File: src/rtl/sort_pkg.sv
// sort_pkg: shared state codes and widths for the manual-sort buffer controller
package sort_pkg;
   localparam int N_ENTRIES = 8;
   localparam int POS_W = 3;
   localparam int CNT_W = 5;
   localparam logic [CNT_W-1:0] CNT_MAX = 5'd31;
   localparam logic [2:0] IDLE = 3'd0;
   localparam logic [2:0] SCAN = 3'd1;
   localparam logic [2:0] CHECK = 3'd2;
   localparam logic [2:0] SWAP = 3'd3;
   localparam logic [2:0] DONE = 3'd4;
endpackage

File: src/rtl/pair_priority_enc.sv
// pair_priority_enc: lowest-index-first encode of adjacent out-of-order flags, 0 when none set
module pair_priority_enc
   import sort_pkg::*;
(
   input  logic [N_ENTRIES-2:0] gt,
   output logic [POS_W-1:0]     code
);
   always_comb
      code = gt[0] ? 3'd1 :
             gt[1] ? 3'd2 :
             gt[2] ? 3'd3 :
             gt[3] ? 3'd4 :
             gt[4] ? 3'd5 :
             gt[5] ? 3'd6 :
             gt[6] ? 3'd7 : 3'd0;
endmodule

File: src/rtl/sort_controller.sv
// sort_controller: bubble-style sort of an 8-entry buffer, one swap of the first out-of-order pair per pass
module sort_controller
   import sort_pkg::*;
#(
   parameter int W = 4,
   parameter int N = N_ENTRIES
)
(
   input  logic             clk,
   input  logic             rst,
   input  logic             load_en,
   input  logic [2:0]       load_idx,
   input  logic [W-1:0]     load_data,
   input  logic             start,
   input  logic [2:0]       rd_idx,
   output logic [W-1:0]     rd_data,
   output logic             busy,
   output logic             done,
   output logic [CNT_W-1:0] swap_cnt,
   output logic [POS_W-1:0] pos
);
   logic [2:0]       state;
   logic [W-1:0]     mem [N];
   logic [N-2:0]     gt_reg;
   logic [POS_W-1:0] code;
   logic [POS_W-1:0] lo;
   pair_priority_enc u_enc (.gt(gt_reg), .code(code));
   assign lo = pos - POS_W'(1);
   assign rd_data = mem[rd_idx];
   assign busy = (state == SCAN) || (state == CHECK) || (state == SWAP);
   assign done = state == DONE;
   always_ff @(posedge clk) begin
      if (rst) begin
         state <= IDLE;
         for (int i = 0; i < N; i++) mem[i] <= '0;
         gt_reg <= '0;
         pos <= '0;
         swap_cnt <= '0;
      end else begin
         case (state)
            IDLE, DONE: begin
               if (load_en) mem[load_idx] <= load_data;
               if (start) begin
                  state <= SCAN;
                  swap_cnt <= '0;
               end
            end
            SCAN: begin
               for (int i = 0; i < N-1; i++) gt_reg[i] <= mem[i] > mem[i+1];
               state <= CHECK;
            end
            CHECK: begin
               pos <= code;
               state <= (code != '0) ? SWAP : DONE;
            end
            SWAP: begin
               mem[lo] <= mem[pos];
               mem[pos] <= mem[lo];
               swap_cnt <= (swap_cnt == CNT_MAX) ? swap_cnt : swap_cnt + CNT_W'(1);
               state <= SCAN;
            end
            default: state <= IDLE;
         endcase
      end
   end
endmodule

File: config.mk
export PLATFORM = asap7
export DESIGN_NAME = sort_controller
export DESIGN_NICKNAME = d
export VERILOG_FILES = /design/src/rtl/sort_pkg.sv /design/src/rtl/pair_priority_enc.sv /design/src/rtl/sort_controller.sv
export SDC_FILE = /design/constraint.sdc
export NUM_CORES = 1
export LEC_CHECK = 0
export BUFFER_PORTS_ARGS = -buffer_cell BUFx3_ASAP7_75t_R
export CORE_ASPECT_RATIO = 0.9
export CORE_MARGIN = 1.2
export CORE_UTILIZATION = 45
export CORNER = WC
export DETAILED_ROUTE_END_ITERATION = 16
export GPL_TIMING_DRIVEN = 0
export SETUP_SLACK_MARGIN = 10.0
export SYNTH_ARGS = -nofsm -noshare
export SYNTH_HDL_FRONTEND = slang
export SYNTH_HIERARCHICAL = 1
export SYNTH_MINIMUM_KEEP_SIZE = 0
export SYNTH_SLANG_ARGS = --single-unit
File: constraint.sdc
# times in ps, capacitances in fF
create_clock -name clk -period 510 [get_ports clk]
set_clock_uncertainty 20 [all_clocks]
set_input_delay 102 -clock clk [delete_from_list [all_inputs] [get_ports clk]]
set_output_delay 102 -clock clk [all_outputs]
set_load 5 [all_outputs]
After elaboration in Yosys (flattened, before gate mapping)
Memories as Yosys holds them, arrays and structs flattened. A register that Yosys moved wholly into a read port is not among the register bits. Index checks and enable logic that the tools add are counted.

Register bits: 18. Memory bits (writable): 32. Memories: 1.

Memory list: mem (depth 8, width 4, read ports 11, clocked after memory_dff 1, write ports 8, RTL line sort_controller.sv:23) `logic [W-1:0] mem [N];`.

Add/subtract/negate cells: 2. Reductions and logical operators: 10. Equal/unequal tests: 7. Multiplexer cells: 33. Magnitude comparators: 7.

Operators with widths (count): 3-bit 2-to-1 mux (14); 4-bit greater-than comparator (7); 1-bit 2-to-1 mux (12); 4-bit 2-to-1 mux (3); 3-bit case mux with 4 select lines (1); 4-bit OR reduction (3); 5-bit 2-to-1 mux (2); 5-bit case mux with 2 select lines (1); 3-bit by 2-bit == test with 1-bit output, second input constant (2); 5-bit by 1-bit adder with 5-bit output, second input constant (1); 5-bit == test, second input constant (1); 2-bit != test, second input constant (2); 3-bit by 1-bit == test with 1-bit output, second input constant (1); 3-bit == test, second input constant (1); 3-bit logical NOT (1); 3-bit AND reduction (1); 3-bit nonzero test (1); 3-bit by 1-bit subtractor with 3-bit output, second input constant (1); 1-bit logical OR (2); 2-bit nonzero test (1); 2-bit OR reduction (1).

Depth between registers and ports, before layout
Gate-level depths: netlist (run 1).

Depth in word-level cells: 10. Depth in mapped cells: 8.

Hierarchy
The synthesis (run 1) kept the hierarchy.

Modules (own cells, without submodules): sort_controller (area an instance 59.676 um2, cells each 509, sequential area each 15.455 um2, times used 1); pair_priority_enc (area an instance 1.035 um2, cells each 12, sequential area each 0.000 um2, times used 1).

Least setup slack after synthesis (run 1)
OpenSTA, ideal clock, no wires.

Path type: reg2reg. Start: reg pos[2]. End: mem mem[7][0]. Data required time: 460.0 ps. Data arrival time: 380.3 ps. Path slack: 79.7 ps. Clock period less this slack: 430.3 ps. Library setup time: 30.0 ps. Buffers on the path: 1. Stages on the path, launching flop included: 7. Cell sequence: DFFHQNx1 BUFx2 INVx1 OA21x2 OA21x2 AO21x1 AO221x1.

RTL lines: start, declared (RTL line sort_controller.sv:20) `output logic [POS_W-1:0] pos`; start signal, assigned (RTL line sort_controller.sv:53) `pos <= code;`; end, declared (RTL line sort_controller.sv:23).

==> results of run 1 <==
-- placed cells by master, fill, tap and decap left out --
master,netlist,layout
DFFHQNx2_ASAP7_75t_R,0,1
BUFx24_ASAP7_75t_R,0,1
INVx1_ASAP7_75t_R,60,49
OA211x2_ASAP7_75t_R,50,50
NOR3x1_ASAP7_75t_R,5,5
BUFx4_ASAP7_75t_R,0,5
OA22x2_ASAP7_75t_R,5,5
OAI21x1_ASAP7_75t_R,2,2
OR4x1_ASAP7_75t_R,6,6
INVx3_ASAP7_75t_R,0,1
BUFx3_ASAP7_75t_R,6,28
NAND2x2_ASAP7_75t_R,0,1
OR2x2_ASAP7_75t_R,9,9
OR2x6_ASAP7_75t_R,1,1
OA21x2_ASAP7_75t_R,26,26
OA221x2_ASAP7_75t_R,1,1
BUFx4f_ASAP7_75t_R,1,2
AO22x1_ASAP7_75t_R,15,15
INVx2_ASAP7_75t_R,4,15
BUFx2_ASAP7_75t_R,26,57
OR3x1_ASAP7_75t_R,11,11
DFFHQNx1_ASAP7_75t_R,53,52
OR5x1_ASAP7_75t_R,2,2
AOI21x1_ASAP7_75t_R,3,3
AND2x2_ASAP7_75t_R,15,15
AND3x1_ASAP7_75t_R,18,18
AO32x1_ASAP7_75t_R,2,2
NOR2x1_ASAP7_75t_R,32,32
XNOR2x1_ASAP7_75t_R,1,1
AO221x1_ASAP7_75t_R,36,36
BUFx6f_ASAP7_75t_R,4,8
AO21x2_ASAP7_75t_R,1,1
AOI22x1_ASAP7_75t_R,6,6
AND4x1_ASAP7_75t_R,12,12
NAND2x1_ASAP7_75t_R,60,59
NOR2x2_ASAP7_75t_R,1,1
AO21x1_ASAP7_75t_R,42,42
OA31x2_ASAP7_75t_R,5,5
-- what timing repair did --
| item | 4_1_cts | 5_1_grt |
|---|---|---|
| setup buffers | 23 | 8 |
| resized for setup | 8 | 13 |
| setup endpoints to repair | 4 | 8 |
| pin swaps | 3 | 12 |
-- logic make-up after synthesis --
kind of cell | after synthesis | share of synthesized area
AND/OR/NAND/NOR | 172 | 0.2615
buffers and inverters | 101 | 0.09846
AO/OA/AOI/OAI | 194 | 0.3826
flip-flops | 53 | 0.2546
XOR/XNOR | 1 | 0.002882
-- Yosys cell counts, drive strengths merged, types with 6 or more instances --
library cell	n
OR2	10
OA21	26
NAND2	60
AO22	15
NOR2	33
AOI22	6
AO221	36
AO21	43
OR3	11
DFFHQN	53
OR4	6
BUF	37
OA211	50
AND3	18
INV	64
AND2	15
AND4	12
-- per-layer routing --
metal | wire length, um | up-vias | global-route usage
M4 | 230 | 45 | 0.02892
M5 | 35 | 0 | 0.02067
M3 | 799 | 490 | 0.2021
M2 | 700 | 2919 | 0.2685
M7 | 0 | - | 0
M1 | - | 2016 | -
M6 | 0 | 0 | 0
-- worst max path at each step --
stage	end	slack, ps
after floorplan	mem[7][0]	80
after global placement	rd_data[3]	24
after detailed placement	rd_data[1]	22
after CTS	rd_data[1]	1
after global routing	rd_data[1]	-4
final	rd_data[1]	8
-- power breakdown --
group          switching [uW]  internal [uW]
Sequential               3.67            103
Clock                    32.2           32.8
Combinational            40.7           33.4
Total                    76.6            169
-- worst register-to-register path, stage delays in order (launching register included) --
cell	delay, ps
DFFHQNx1_ASAP7_75t_R	107
BUFx4f_ASAP7_75t_R	57
BUFx2_ASAP7_75t_R	60
OA21x2_ASAP7_75t_R	45
OA22x2_ASAP7_75t_R	33
AO21x1_ASAP7_75t_R	69
AO221x1_ASAP7_75t_R	75
-- layout make-up --
class	count	area, um^2	share of cell area
buffer	37	3.120	0.04510
clock buffer	7	1.064	0.01538
multi-input combinational	367	39.34	0.5686
tap	80	2.333	0.03372
inverter	64	3.018	0.04362
sequential	53	15.47	0.2236
timing repair buffer	57	4.768	0.06891
clock inverter	1	0.07290	0.001054
-- per-stage QoR --
stage          utilization  total power (uW)  worst slack [ps]  hold slack (ps)
2_1_floorplan            -             167.5             79.73            75.22
3_3_place_gp        0.4978             181.5             24.10            77.92
3_5_place_dp        0.4978             181.7             22.46            77.05
4_1_cts             0.5203             244.9             1.071            26.63
5_1_grt             0.5272             252.3            -3.616            25.94
6_report            0.5272             246.3             7.652            30.45
==> parameters.txt, run 1 <==
Parameter                              Value

Status
  Status ... finished clean

Critical path
  Worst Setup Start Kind ... flop
  Critical Path Start ... mem[5][1]
  Arrival @ worst endpoint ... 380 ps
  Register-to-Register Path Depth ... 6
  Number of cells on the critical path ... 5
  Crit. End Element ... output pin
  Crit path largest cell delay ... 111 ps
  Data required time at the worst endpoint ... 388 ps
  Crit-path leading delay family ... flip-flops
  Cell Chain, Critical Path ... NAND2x1, OA211x2, OR3x1, OA21x2, BUFx6f
  Crit path buffers/inverters ... 1
  Setup CP Type ... flop to output pin
  Worst-path fanout max ... 5
  CP max stage cell ... DFFHQNx1_ASAP7_75t_R
  Worst R2R End ... mem[1][2]
  Launch instance of the worst register-to-register path ... pos[1]
  Flop2flop setup slack ... 21 ps

Route
  Routed length per placed instance ... 2.650 um
  Post-route DRC ... 0
  Iteration-0 DRC count of the detailed router ... 201
  DRT Pass-1 Iters ... 5
  Total wire length after detailed routing ... 1765 um
  Final ANT Viol Nets ... 0
  Routed vias/inst ... 8.213
  DR vias ... 5,470

Job
  Number of max-cap violations ... 0

Synth
  Syn Std Cell Area ... 60.71 um^2
  Mean post-synth cell area ... 0.1165 um^2
  Total of warnings raised by yosys ... 33
  Synthesized instance count ... 521
  Share of synthesized area occupied by flip-flops and latches ... 0.2546
  Post-synth net total ... 535
  Library cell with the largest summed area after synthesis ... DFFHQNx1_ASAP7_75t_R
  Share of synthesized flip-flops with an asynchronous set or reset ... 0
  Primary FF master, synth ... DFFHQNx1_ASAP7_75t_R
  Number of synthesized register bits ... 53
  Top cells by area, synth ... DFFHQNx1_ASAP7_75t_R 25%, OA211x2_ASAP7_75t_R 9.6%, AO221x1_ASAP7_75t_R 8.6%
  Share of the synthesized area in the top cell type ... 0.2546
  Number of distinct library cell variants in the gate-level netlist after synthesis ... 33

STA
  Unrepaired setup endpoints after global routing ... yes
  Relative max-transition margin ... 0.6316
  Final-report max-slew violation count ... 0
  Final setup violation count ... 0
  Accumulated negative setup slack ... 0 ps
  Number of hold violations in the final report ... 0
  Maximum clock frequency ... 1.991 GHz
  Least-Margin Pin Slew ... 117.9 ps
  Post-layout min period ... 502.3 ps
  Share of the clock period used by the worst path after layout ... 0.9850

Final layout
  Area growth from synthesis to layout ... 13.95%
  Flip-flop count of the largest register after layout ... 32
  Cell area after layout ... 69.18 um^2
  Layout cell share with drive strength beyond 1 ... 0.3976
  Number of nets in the final layout ... 599
  Layout fillers ... 738
  Number of standard cells in the layout, taps in and fillers out ... 666
  Ant. Diodes ... 0

CTS
  Clock tree from TritonCTS ... built
  Number of buffers created by CTS ... 5
  Clock edge transition at the registers on the reported setup and hold paths ... 45 ps
  Clock latency of the later-clocked register in the worst-skew pair ... 89 ps
  H-tree lvl count ... 2
  Root buf cell ... BUFx4_ASAP7_75t_R
  # hold bufs at CTS ... 0
  TritonCTS sink count ... 53
  Clock tree buffer depth ... 2

Floorplan
  Die Outline Area ... 196.5 um^2
  Initial core utilization ... 0.4627
  Die span in y ... 13.42 um
  Die outline width ... 14.64 um
  I/O pin cnt ... 28
  Floorplan Core Area ... 131.2 um^2
  Site row count ... 40

Power
  Pwr/cell area ... 3560 mW/mm^2
  Worst voltage drop across the vdd grid ... 1349 uV
  Leakage Power ... 0.9408 uW

Global route
  Number of global-route vias before repair ... 4,646
  Maximum number of pins on one net before global-route repair ... 17
  First-pass GRT wire length ... 2570 um
  Remaining Overflow, GRT ... 0
  GRT Total Usage ... 0.1067

Place
  Number of buffer cells added on primary ports ... 26
  Number of placed instances, taps included ... 627
  HPWL after detailed placement ... 1303 um
  Final RePlAce weighted congestion ... 0.6010
  Instance area at placement ... 65.32 um^2

Worst hold path
  Hold path cells ... 3
  Hold_sp ... start
  Worst min-delay path endpoint ... state[2]
  Type of the tightest min-delay check ... input port to flop
Note: power is estimated with default switching activity, not from simulation.
==> run 2, diff against run 1 <==
--- a/config.mk
+++ b/config.mk
@@ -5,6 +5,7 @@
 export SDC_FILE = /design/constraint.sdc
 export NUM_CORES = 1
 export LEC_CHECK = 0
+export ABC_AREA = 1
 export BUFFER_PORTS_ARGS = -buffer_cell BUFx3_ASAP7_75t_R
 export CORE_ASPECT_RATIO = 0.9
 export CORE_MARGIN = 1.2
==> run 2 against run 1 <==
Routed wire length increased by 3.1%. Sequential share of layout area down 3.4 points. Non-clock buffer count is 11 higher. Combinational power increased by 59%. Critical endpoint is now rd_data[2]. Largest power group is now combinational logic.
==> parameters.txt, run 2 <==
Parameter                              Value

Status
  Status ... finished clean (unchanged)

Floorplan
  I/O pin cnt ... 28 (unchanged)
  Floorplan Core Area ... 152.3 um^2 (was 131.2 um^2)
  Die span in y ... 14.29 um (was 13.42 um)
  Die Outline Area ... 223.2 um^2 (was 196.5 um^2)
  Site row count ... 43 (was 40)
  Initial core utilization ... 0.4643 (was 0.4627)
  Die outline width ... 15.61 um (was 14.64 um)

Synth
  Compound-gate portion of the synthesized area ... 0.3577 (was 0.3826)
  XOR/XNOR share of the synthesized area ... 0.006803 (was 0.002882)
  Number of synthesized register bits ... 53 (unchanged)
  Primary FF master, synth ... DFFHQNx1_ASAP7_75t_R (unchanged)
  Mean post-synth cell area ... 0.1156 um^2 (was 0.1165 um^2)
  Post-synth net total ... 626 (was 535)
  Share of synthesized area occupied by flip-flops and latches ... 0.2185 (was 0.2546)
  Largest family of logic cells by synthesized area ... compound AO/OA/AOI/OAI gates (unchanged)
  Share of the synthesized area in the top cell type ... 0.2185 (was 0.2546)
  Total of warnings raised by yosys ... 33 (unchanged)
  Library cell with the largest summed area after synthesis ... DFFHQNx1_ASAP7_75t_R (unchanged)
  Synth cell count leaders ... 96 x NAND2x1_ASAP7_75t_R, 86 x AOI21x1_ASAP7_75t_R, 68 x INVx1_ASAP7_75t_R, 65 x NOR2x1_ASAP7_75t_R, 53 x DFFHQNx1_ASAP7_75t_R (was 60 x INVx1_ASAP7_75t_R, 60 x NAND2x1_ASAP7_75t_R, 53 x DFFHQNx1_ASAP7_75t_R, 50 x OA211x2_ASAP7_75t_R, 42 x AO21x1_ASAP7_75t_R)
  Post-synthesis adder-cell area fraction ... 0.02597 (was 0)
  Top cells by area, synth ... DFFHQNx1_ASAP7_75t_R 22%, AOI21x1_ASAP7_75t_R 14%, NAND2x1_ASAP7_75t_R 12% (was DFFHQNx1_ASAP7_75t_R 25%, OA211x2_ASAP7_75t_R 9.6%, AO221x1_ASAP7_75t_R 8.6%)
  Share of synthesized flip-flops with an asynchronous set or reset ... 0 (unchanged)
  Number of distinct library cell variants in the gate-level netlist after synthesis ... 35 (was 33)
  Area share of and/or/nand/nor cells after synthesis ... 0.3059 (was 0.2615)
  Synthesized instance count ... 612 (was 521)
  Syn Std Cell Area ... 70.73 um^2 (was 60.71 um^2)
  Cell with the most instances after synthesis ... NAND2x1_ASAP7_75t_R

CTS
  Clock edge transition at the registers on the reported setup and hold paths ... 49 ps (was 45 ps)
  H-tree lvl count ... 2 (unchanged)
  Clock tree from TritonCTS ... built (unchanged)
  Clock tree buffer depth ... 2 (unchanged)
  TritonCTS sink count ... 53 (unchanged)
  Clock latency of the later-clocked register in the worst-skew pair ... 92 ps (was 89 ps)
  Number of buffers created by CTS ... 5 (unchanged)
  Root buf cell ... BUFx4_ASAP7_75t_R (unchanged)

Critical path
  CP max stage cell ... BUFx4f_ASAP7_75t_R (was DFFHQNx1_ASAP7_75t_R)
  Cell Chain, Critical Path ... BUFx2, INVx3, BUFx4f, OA21x2, OA21x2, OAI21x1, NAND2x1, BUFx3 (was NAND2x1, OA211x2, OR3x1, OA21x2, BUFx6f)
  Crit. End Element ... output pin (unchanged)
  Worst Setup Start Kind ... input port (was flop)
  Crit path largest cell delay ... 42 ps (was 111 ps)
  Cell occurring most often along the worst timing path ... OA21x2_ASAP7_75t_R
  Data required time at the worst endpoint ... 388 ps (about the same)
  Flop2flop setup slack ... 23 ps (was 21 ps)
  Crit path buffers/inverters ... 4 (was 1)
  Setup CP Type ... input port to output pin (was flop to output pin)
  Crit-path leading delay family ... buffers and inverters (was flip-flops)
  Worst-path fanout max ... 10 (was 5)
  Arrival @ worst endpoint ... 368 ps (was 380 ps)

Global route
  Number of global-route vias before repair ... 4,905 (was 4,646)
  Remaining Overflow, GRT ... 0 (unchanged)
  Maximum number of pins on one net before global-route repair ... 20 (was 17)
  GRT Total Usage ... 0.09688 (was 0.1067)
  First-pass GRT wire length ... 2705 um (was 2570 um)

Place
  HPWL after detailed placement ... 1399 um (was 1303 um)
  Final RePlAce weighted congestion ... 0.5743 (was 0.6010)
  Number of buffer cells added on primary ports ... 24 (was 26)

STA
  Least-Margin Pin Slew ... 167.2 ps (was 117.9 ps)
  Maximum clock frequency ... 2.040 GHz (was 1.991 GHz)
  Unrepaired setup endpoints after global routing ... no (was yes)
  Final Hold Slack ... 11.45 ps (was 30.45 ps)
  Final setup violation count ... 0 (unchanged)
  Number of hold violations in the final report ... 0 (unchanged)
  Relative max-transition margin ... 0.4776 (was 0.6316)
  Final-report max-slew violation count ... 0 (unchanged)
  Post-layout min period ... 490.2 ps (was 502.3 ps)
  Share of the clock period used by the worst path after layout ... 0.9612 (was 0.9850)

Final layout
  Layout cell share with drive strength beyond 1 ... 0.3062 (was 0.3976)
  Multi-input gate area ... 49.44 um^2 (was 39.34 um^2)
  Layout fillers ... 831 (was 738)
  Highest-count cells in the layout ignoring fill and taps ... 96 x NAND2x1_ASAP7_75t_R, 86 x AOI21x1_ASAP7_75t_R, 64 x NOR2x1_ASAP7_75t_R (was 59 x NAND2x1_ASAP7_75t_R, 57 x BUFx2_ASAP7_75t_R, 52 x DFFHQNx1_ASAP7_75t_R)
  Final core utilization ... 0.5364 (was 0.5272)
  Area growth from synthesis to layout ... 15.54% (was 13.95%)
  Flip-flop count of the largest register after layout ... 32 (unchanged)
  Footprint of the flip-flops and latches ... 15.45 um^2 (was 15.47 um^2)
  Most common library cell in the layout ignoring fill and taps ... NAND2x1_ASAP7_75t_R (unchanged)
  Number of nets in the final layout ... 712 (was 599)
  Ant. Diodes ... 0 (unchanged)

Power
  Part of the total power dissipated in sequential elements ... 0.378 (was 0.432)
  Comb pwr share ... 0.426 (was 0.304)
  Net switching component of the power ... 116.0 uW (was 76.60 uW)
  Worst voltage drop across the vdd grid ... 1552 uV (was 1349 uV)
  Leakage Power ... 1.094 uW (was 0.9408 uW)
  Internal power component ... 163.2 uW (was 168.8 uW)
  Power share of the clock group ... 0.196 (was 0.264)
  Pwr/cell area ... 3431 mW/mm^2 (was 3560 mW/mm^2)
  Final Power ... 280.4 uW (was 246.3 uW)
  Switching share of total power ... 0.4139 (was 0.3110)

Job
  Number of max-cap violations ... 0 (unchanged)

Route
  Iteration-0 DRC count of the detailed router ... 72 (was 201)
  Final ANT Viol Nets ... 0 (unchanged)
  DR vias ... 5,701 (was 5,470)
  Routed vias/inst ... 7.262 (was 8.213)
  DRT Pass-1 Iters ... 4 (was 5)
  Post-route DRC ... 0 (unchanged)
  Routed length per placed instance ... 2.318 um (was 2.650 um)
  Total wire length after detailed routing ... 1820 um (was 1765 um)

Worst hold path
  Type of the tightest min-delay check ... input port to flop (unchanged)
[run 2: cell types whose count changed after synthesis, sizes merged, moves of 12 or more]
| cell | before | now |
|---|---|---|
| AO22 | 15 | 0 |
| NAND3 | 0 | 12 |
| OAI21 | 2 | 52 |
| AO221 | 36 | 0 |
| NAND2 | 60 | 108 |
| AOI21 | 3 | 86 |
| NOR2 | 33 | 67 |
| OA211 | 50 | 3 |
| MAJ | 0 | 14 |
| AND4 | 12 | 0 |
| AND3 | 18 | 6 |
[run 2: cell families (layout without fill, tap and decap cells)]
kind of cell               count (synthesis)  count (layout)
AOI/OAI and AO/OA                        224             224
xor gates and xnor gates                   3               3
adders and majority gates                 14              14
buffers and inverters                    101             188
DFF                                       53              53
and+or+nand+nor                          217             217
[run 2: cell type report]
cell class / instances / area share
inverter: 75 / 0.04550
clock buffer: 5 / 0.006244
multi-input combinational: 458 / 0.6050
buffer: 26 / 0.03211
clock inverter: 3 / 0.009456
tap: 86 / 0.03069
timing repair buffer: 79 / 0.08189
sequential: 53 / 0.1891
[run 2: power groups by stage]
stage,clock network [uW],logic [uW],registers [uW]
6_report,54.9,119,106
5_1_grt,58.7,123,106
4_1_cts,55.8,114,107
3_5_place_dp,0,108,112
3_3_place_gp,0,107,112
2_1_floorplan,0,91.6,111
[run 2: worst paths after layout]
check | cells past startpoint | from | endpoint
worst min register to register | 1 | swap_cnt[4] | swap_cnt[4]
worst max register to register | 9 | state[0] | mem[5][3]
worst max-delay path | 8 | rd_idx[0] | rd_data[2]
worst min-delay path | 2 | rst | swap_cnt[4]
[run 2: timing repair]
| item | 4_1_cts | 5_1_grt |
|---|---|---|
| pin swaps | 8 | 9 |
| hold buffers | 0 | 0 |
| setup buffers | 29 | 26 |
| gates cloned | 0 | 0 |
| resized for setup | 14 | 9 |
| setup endpoints to repair | 37 | 26 |
[run 2: per-layer routing]
metal / GRT usage / part of all wire / wire, um
M7: 0 / 0 / 0
M2: 0.2439 / 0.42 / 756
M4: 0.02071 / 0.091 / 166
M3: 0.1895 / 0.48 / 873
M5: 0.01372 / 0.013 / 23
M6: 0 / 0 / 0
[run 2: stage by stage]
step           setup slack (ps)  area [um^2]  setup TNS [ps]  instances
2_1_floorplan             21.18        70.73               0        612
3_3_place_gp             -28.80        75.33          -565.4        722
3_5_place_dp             -35.57        75.33          -758.3        722
4_1_cts                   9.701        79.49               0        759
5_1_grt                   10.05        81.72               0        785
6_report                  19.80        81.72               0        785
==> run 3, diff against run 2 <==
--- a/config.mk
+++ b/config.mk
@@ -13,6 +13,7 @@
 export CORNER = WC
 export DETAILED_ROUTE_END_ITERATION = 16
 export GPL_TIMING_DRIVEN = 0
+export RECOVER_POWER = 25
 export SETUP_SLACK_MARGIN = 10.0
 export SYNTH_ARGS = -nofsm -noshare
 export SYNTH_HDL_FRONTEND = slang
==> run 3 against run 2 <==
Routed wire length increased by 0.11%. Highest routed layer unchanged. Die area unchanged. Critical path depth unchanged. Worst setup slack unchanged. Clock power about the same. Largest cell class unchanged. Total power about the same. Critical path type unchanged. Utilization decreased by 0.077 points. Sequential power about the same.
==> parameters.txt, run 3 (synthesis results as in run 2) <==
Parameter                              Value

Global route
  GRT Total Usage ... 0.09688 (unchanged)
  Maximum number of pins on one net before global-route repair ... 20 (unchanged)
  First-pass GRT wire length ... 2705 um (unchanged)
  Remaining Overflow, GRT ... 0 (unchanged)
  Number of global-route vias before repair ... 4,905 (unchanged)

Power
  Comb pwr share ... 0.425 (was 0.426)
  Net switching component of the power ... 116.2 uW (was 116.0 uW)
  Power share of the clock group ... 0.196 (about the same)
  Pwr/cell area ... 3433 mW/mm^2 (was 3431 mW/mm^2)
  Internal power component ... 162.9 uW (was 163.2 uW)
  Leakage Power ... 1.088 uW (was 1.094 uW)
  Switching share of total power ... 0.4146 (was 0.4139)
  Part of the total power dissipated in sequential elements ... 0.379 (was 0.378)
  Worst voltage drop across the vdd grid ... 1552 uV (about the same)
  Final Power ... 280.1 uW (was 280.4 uW)

CTS
  Clock tree from TritonCTS ... built (unchanged)
  Root buf cell ... BUFx4_ASAP7_75t_R (unchanged)
  # hold bufs at CTS ... 0 (unchanged)
  Clock tree buffer depth ... 2 (unchanged)
  H-tree lvl count ... 2 (unchanged)
  Clock latency of the later-clocked register in the worst-skew pair ... 92 ps (about the same)
  Clock edge transition at the registers on the reported setup and hold paths ... 49 ps (about the same)
  Number of buffers created by CTS ... 5 (unchanged)
  TritonCTS sink count ... 53 (unchanged)

Final layout
  Flip-flop count of the largest register after layout ... 32 (unchanged)
  Most common library cell in the layout ignoring fill and taps ... NAND2x1_ASAP7_75t_R (unchanged)
  Layout cell share with drive strength beyond 1 ... 0.3047 (was 0.3062)
  Area growth from synthesis to layout ... 15.38% (was 15.54%)
  Ant. Diodes ... 0 (unchanged)
  Highest-count cells in the layout ignoring fill and taps ... 96 x NAND2x1_ASAP7_75t_R, 86 x AOI21x1_ASAP7_75t_R, 64 x NOR2x1_ASAP7_75t_R (unchanged)
  Number of nets in the final layout ... 712 (unchanged)

Floorplan
  Die span in y ... 14.29 um (unchanged)
  Floorplan Core Area ... 152.3 um^2 (unchanged)
  Site row count ... 43 (unchanged)
  Die outline width ... 15.61 um (unchanged)
  Die Outline Area ... 223.2 um^2 (unchanged)
  Initial core utilization ... 0.4643 (unchanged)
  I/O pin cnt ... 28 (unchanged)

Place
  Worst slack at placement ... -35.57 ps (unchanged)
  Number of buffer cells added on primary ports ... 24 (unchanged)
  HPWL after detailed placement ... 1399 um (unchanged)
  Final RePlAce weighted congestion ... 0.5743 (unchanged)

Route
  Final ANT Viol Nets ... 0 (unchanged)
  DR vias ... 5,700 (was 5,701)
  Routed vias/inst ... 7.261 (was 7.262)
  DRT Pass-1 Iters ... 4 (unchanged)
  Iteration-0 DRC count of the detailed router ... 68 (was 72)
  Total wire length after detailed routing ... 1822 um (was 1820 um)
  Routed length per placed instance ... 2.321 um (was 2.318 um)
  Post-route DRC ... 0 (unchanged)

STA
  Maximum clock frequency ... 2.040 GHz (unchanged)
  Final-report max-slew violation count ... 0 (unchanged)
  Least-Margin Pin Slew ... 167.2 ps (about the same)
  Unrepaired setup endpoints after global routing ... no (unchanged)
  Number of hold violations in the final report ... 0 (unchanged)
  Final setup violation count ... 0 (unchanged)
  Relative max-transition margin ... 0.4775 (was 0.4776)
  Final worst setup slack ... 19.80 ps (unchanged)
  Post-layout min period ... 490.2 ps (unchanged)
  Share of the clock period used by the worst path after layout ... 0.9612 (unchanged)

Critical path
  Setup CP Type ... input port to output pin (unchanged)
  Data required time at the worst endpoint ... 388 ps (about the same)
  Crit. End Element ... output pin (unchanged)
  Worst Setup Start Kind ... input port (unchanged)
  Worst-path fanout max ... 10 (unchanged)
  Arrival @ worst endpoint ... 368 ps (about the same)

Job
  Number of max-cap violations ... 0 (unchanged)

Worst hold path
  Type of the tightest min-delay check ... input port to flop (unchanged)

Status
  Status ... finished clean (unchanged)
## run 3: changes by cell type in the layout (fill, tap and decap cells not counted)
cell	delta
AND3x1_ASAP7_75t_R	+1
AND3x2_ASAP7_75t_R	-1
BUFx2_ASAP7_75t_R	+3
BUFx3_ASAP7_75t_R	-2
BUFx6f_ASAP7_75t_R	-1
## run 3: worst paths after layout
check,startpoint,end,slack (ps),depth (start not counted)
min,rst,swap_cnt[4],11,2
min reg2reg,swap_cnt[4],swap_cnt[4],76,1
max reg2reg,state[1],mem[5][3],21,9
max,rd_idx[0],rd_data[2],20,8
## run 3: worst max-delay path, stage by stage
cell                 delay, ps
BUFx2_ASAP7_75t_R           40
INVx3_ASAP7_75t_R           30
BUFx4f_ASAP7_75t_R          42
OA21x2_ASAP7_75t_R          35
OA21x2_ASAP7_75t_R          32
OAI21x1_ASAP7_75t_R         17
NAND2x1_ASAP7_75t_R         27
BUFx3_ASAP7_75t_R           38
## run 3: power by group through the flow
stage | clock, uW | sequential, uW | combinational (uW)
6_report | 55.0 | 106 | 119
5_1_grt | 58.7 | 106 | 123
4_1_cts | 55.8 | 107 | 114
3_5_place_dp | 0 | 112 | 108
3_3_place_gp | 0 | 112 | 107
2_1_floorplan | 0 | 111 | 91.6
## run 3: stage by stage
step / utilization / cell area [um^2] / instances / TNS [ps] / hold slack [ps]
final: 0.5356 / 81.60 / 785 / 0 / 11.28
after global routing: 0.5356 / 81.60 / 785 / 0 / 8.260
after CTS: 0.5218 / 79.49 / 759 / 0 / 8.690
after detailed placement: 0.4945 / 75.33 / 722 / -758.3 / 75.96
after global placement: 0.4945 / 75.33 / 722 / -565.4 / 76.04
after floorplan: - / 70.73 / 612 / 0 / 71.72
## run 3: layout make-up
class | count | area, um^2
Tap cell | 86 | 2.508
Inverter | 75 | 3.718
Sequential cell | 53 | 15.45
Multi-Input combinational cell | 458 | 49.43
Fill cell | 834 | 70.74
Clock inverter | 3 | 0.7727
Buffer | 26 | 2.552
Timing Repair Buffer | 79 | 6.663
Clock buffer | 5 | 0.5103
## run 3: routing by layer
metal | share of wire | vias to the layer above | wire, um | GRT usage
M7 | 0 | - | 0 | 0
M6 | 0 | 0 | 0 | 0
M5 | 0.012 | 0 | 22 | 0.01372
M4 | 0.090 | 28 | 164 | 0.02071
M3 | 0.48 | 325 | 874 | 0.1895
M2 | 0.42 | 3149 | 760 | 0.2439
M1 | - | 2198 | - | -
## run 3: repair_timing
item                                    CTS  global route
cloned                                    0             0
setup buffers                            29            26
pin swaps                                 8             9
endpoints found under the setup margin   37            26
gates resized for setup                  14             9
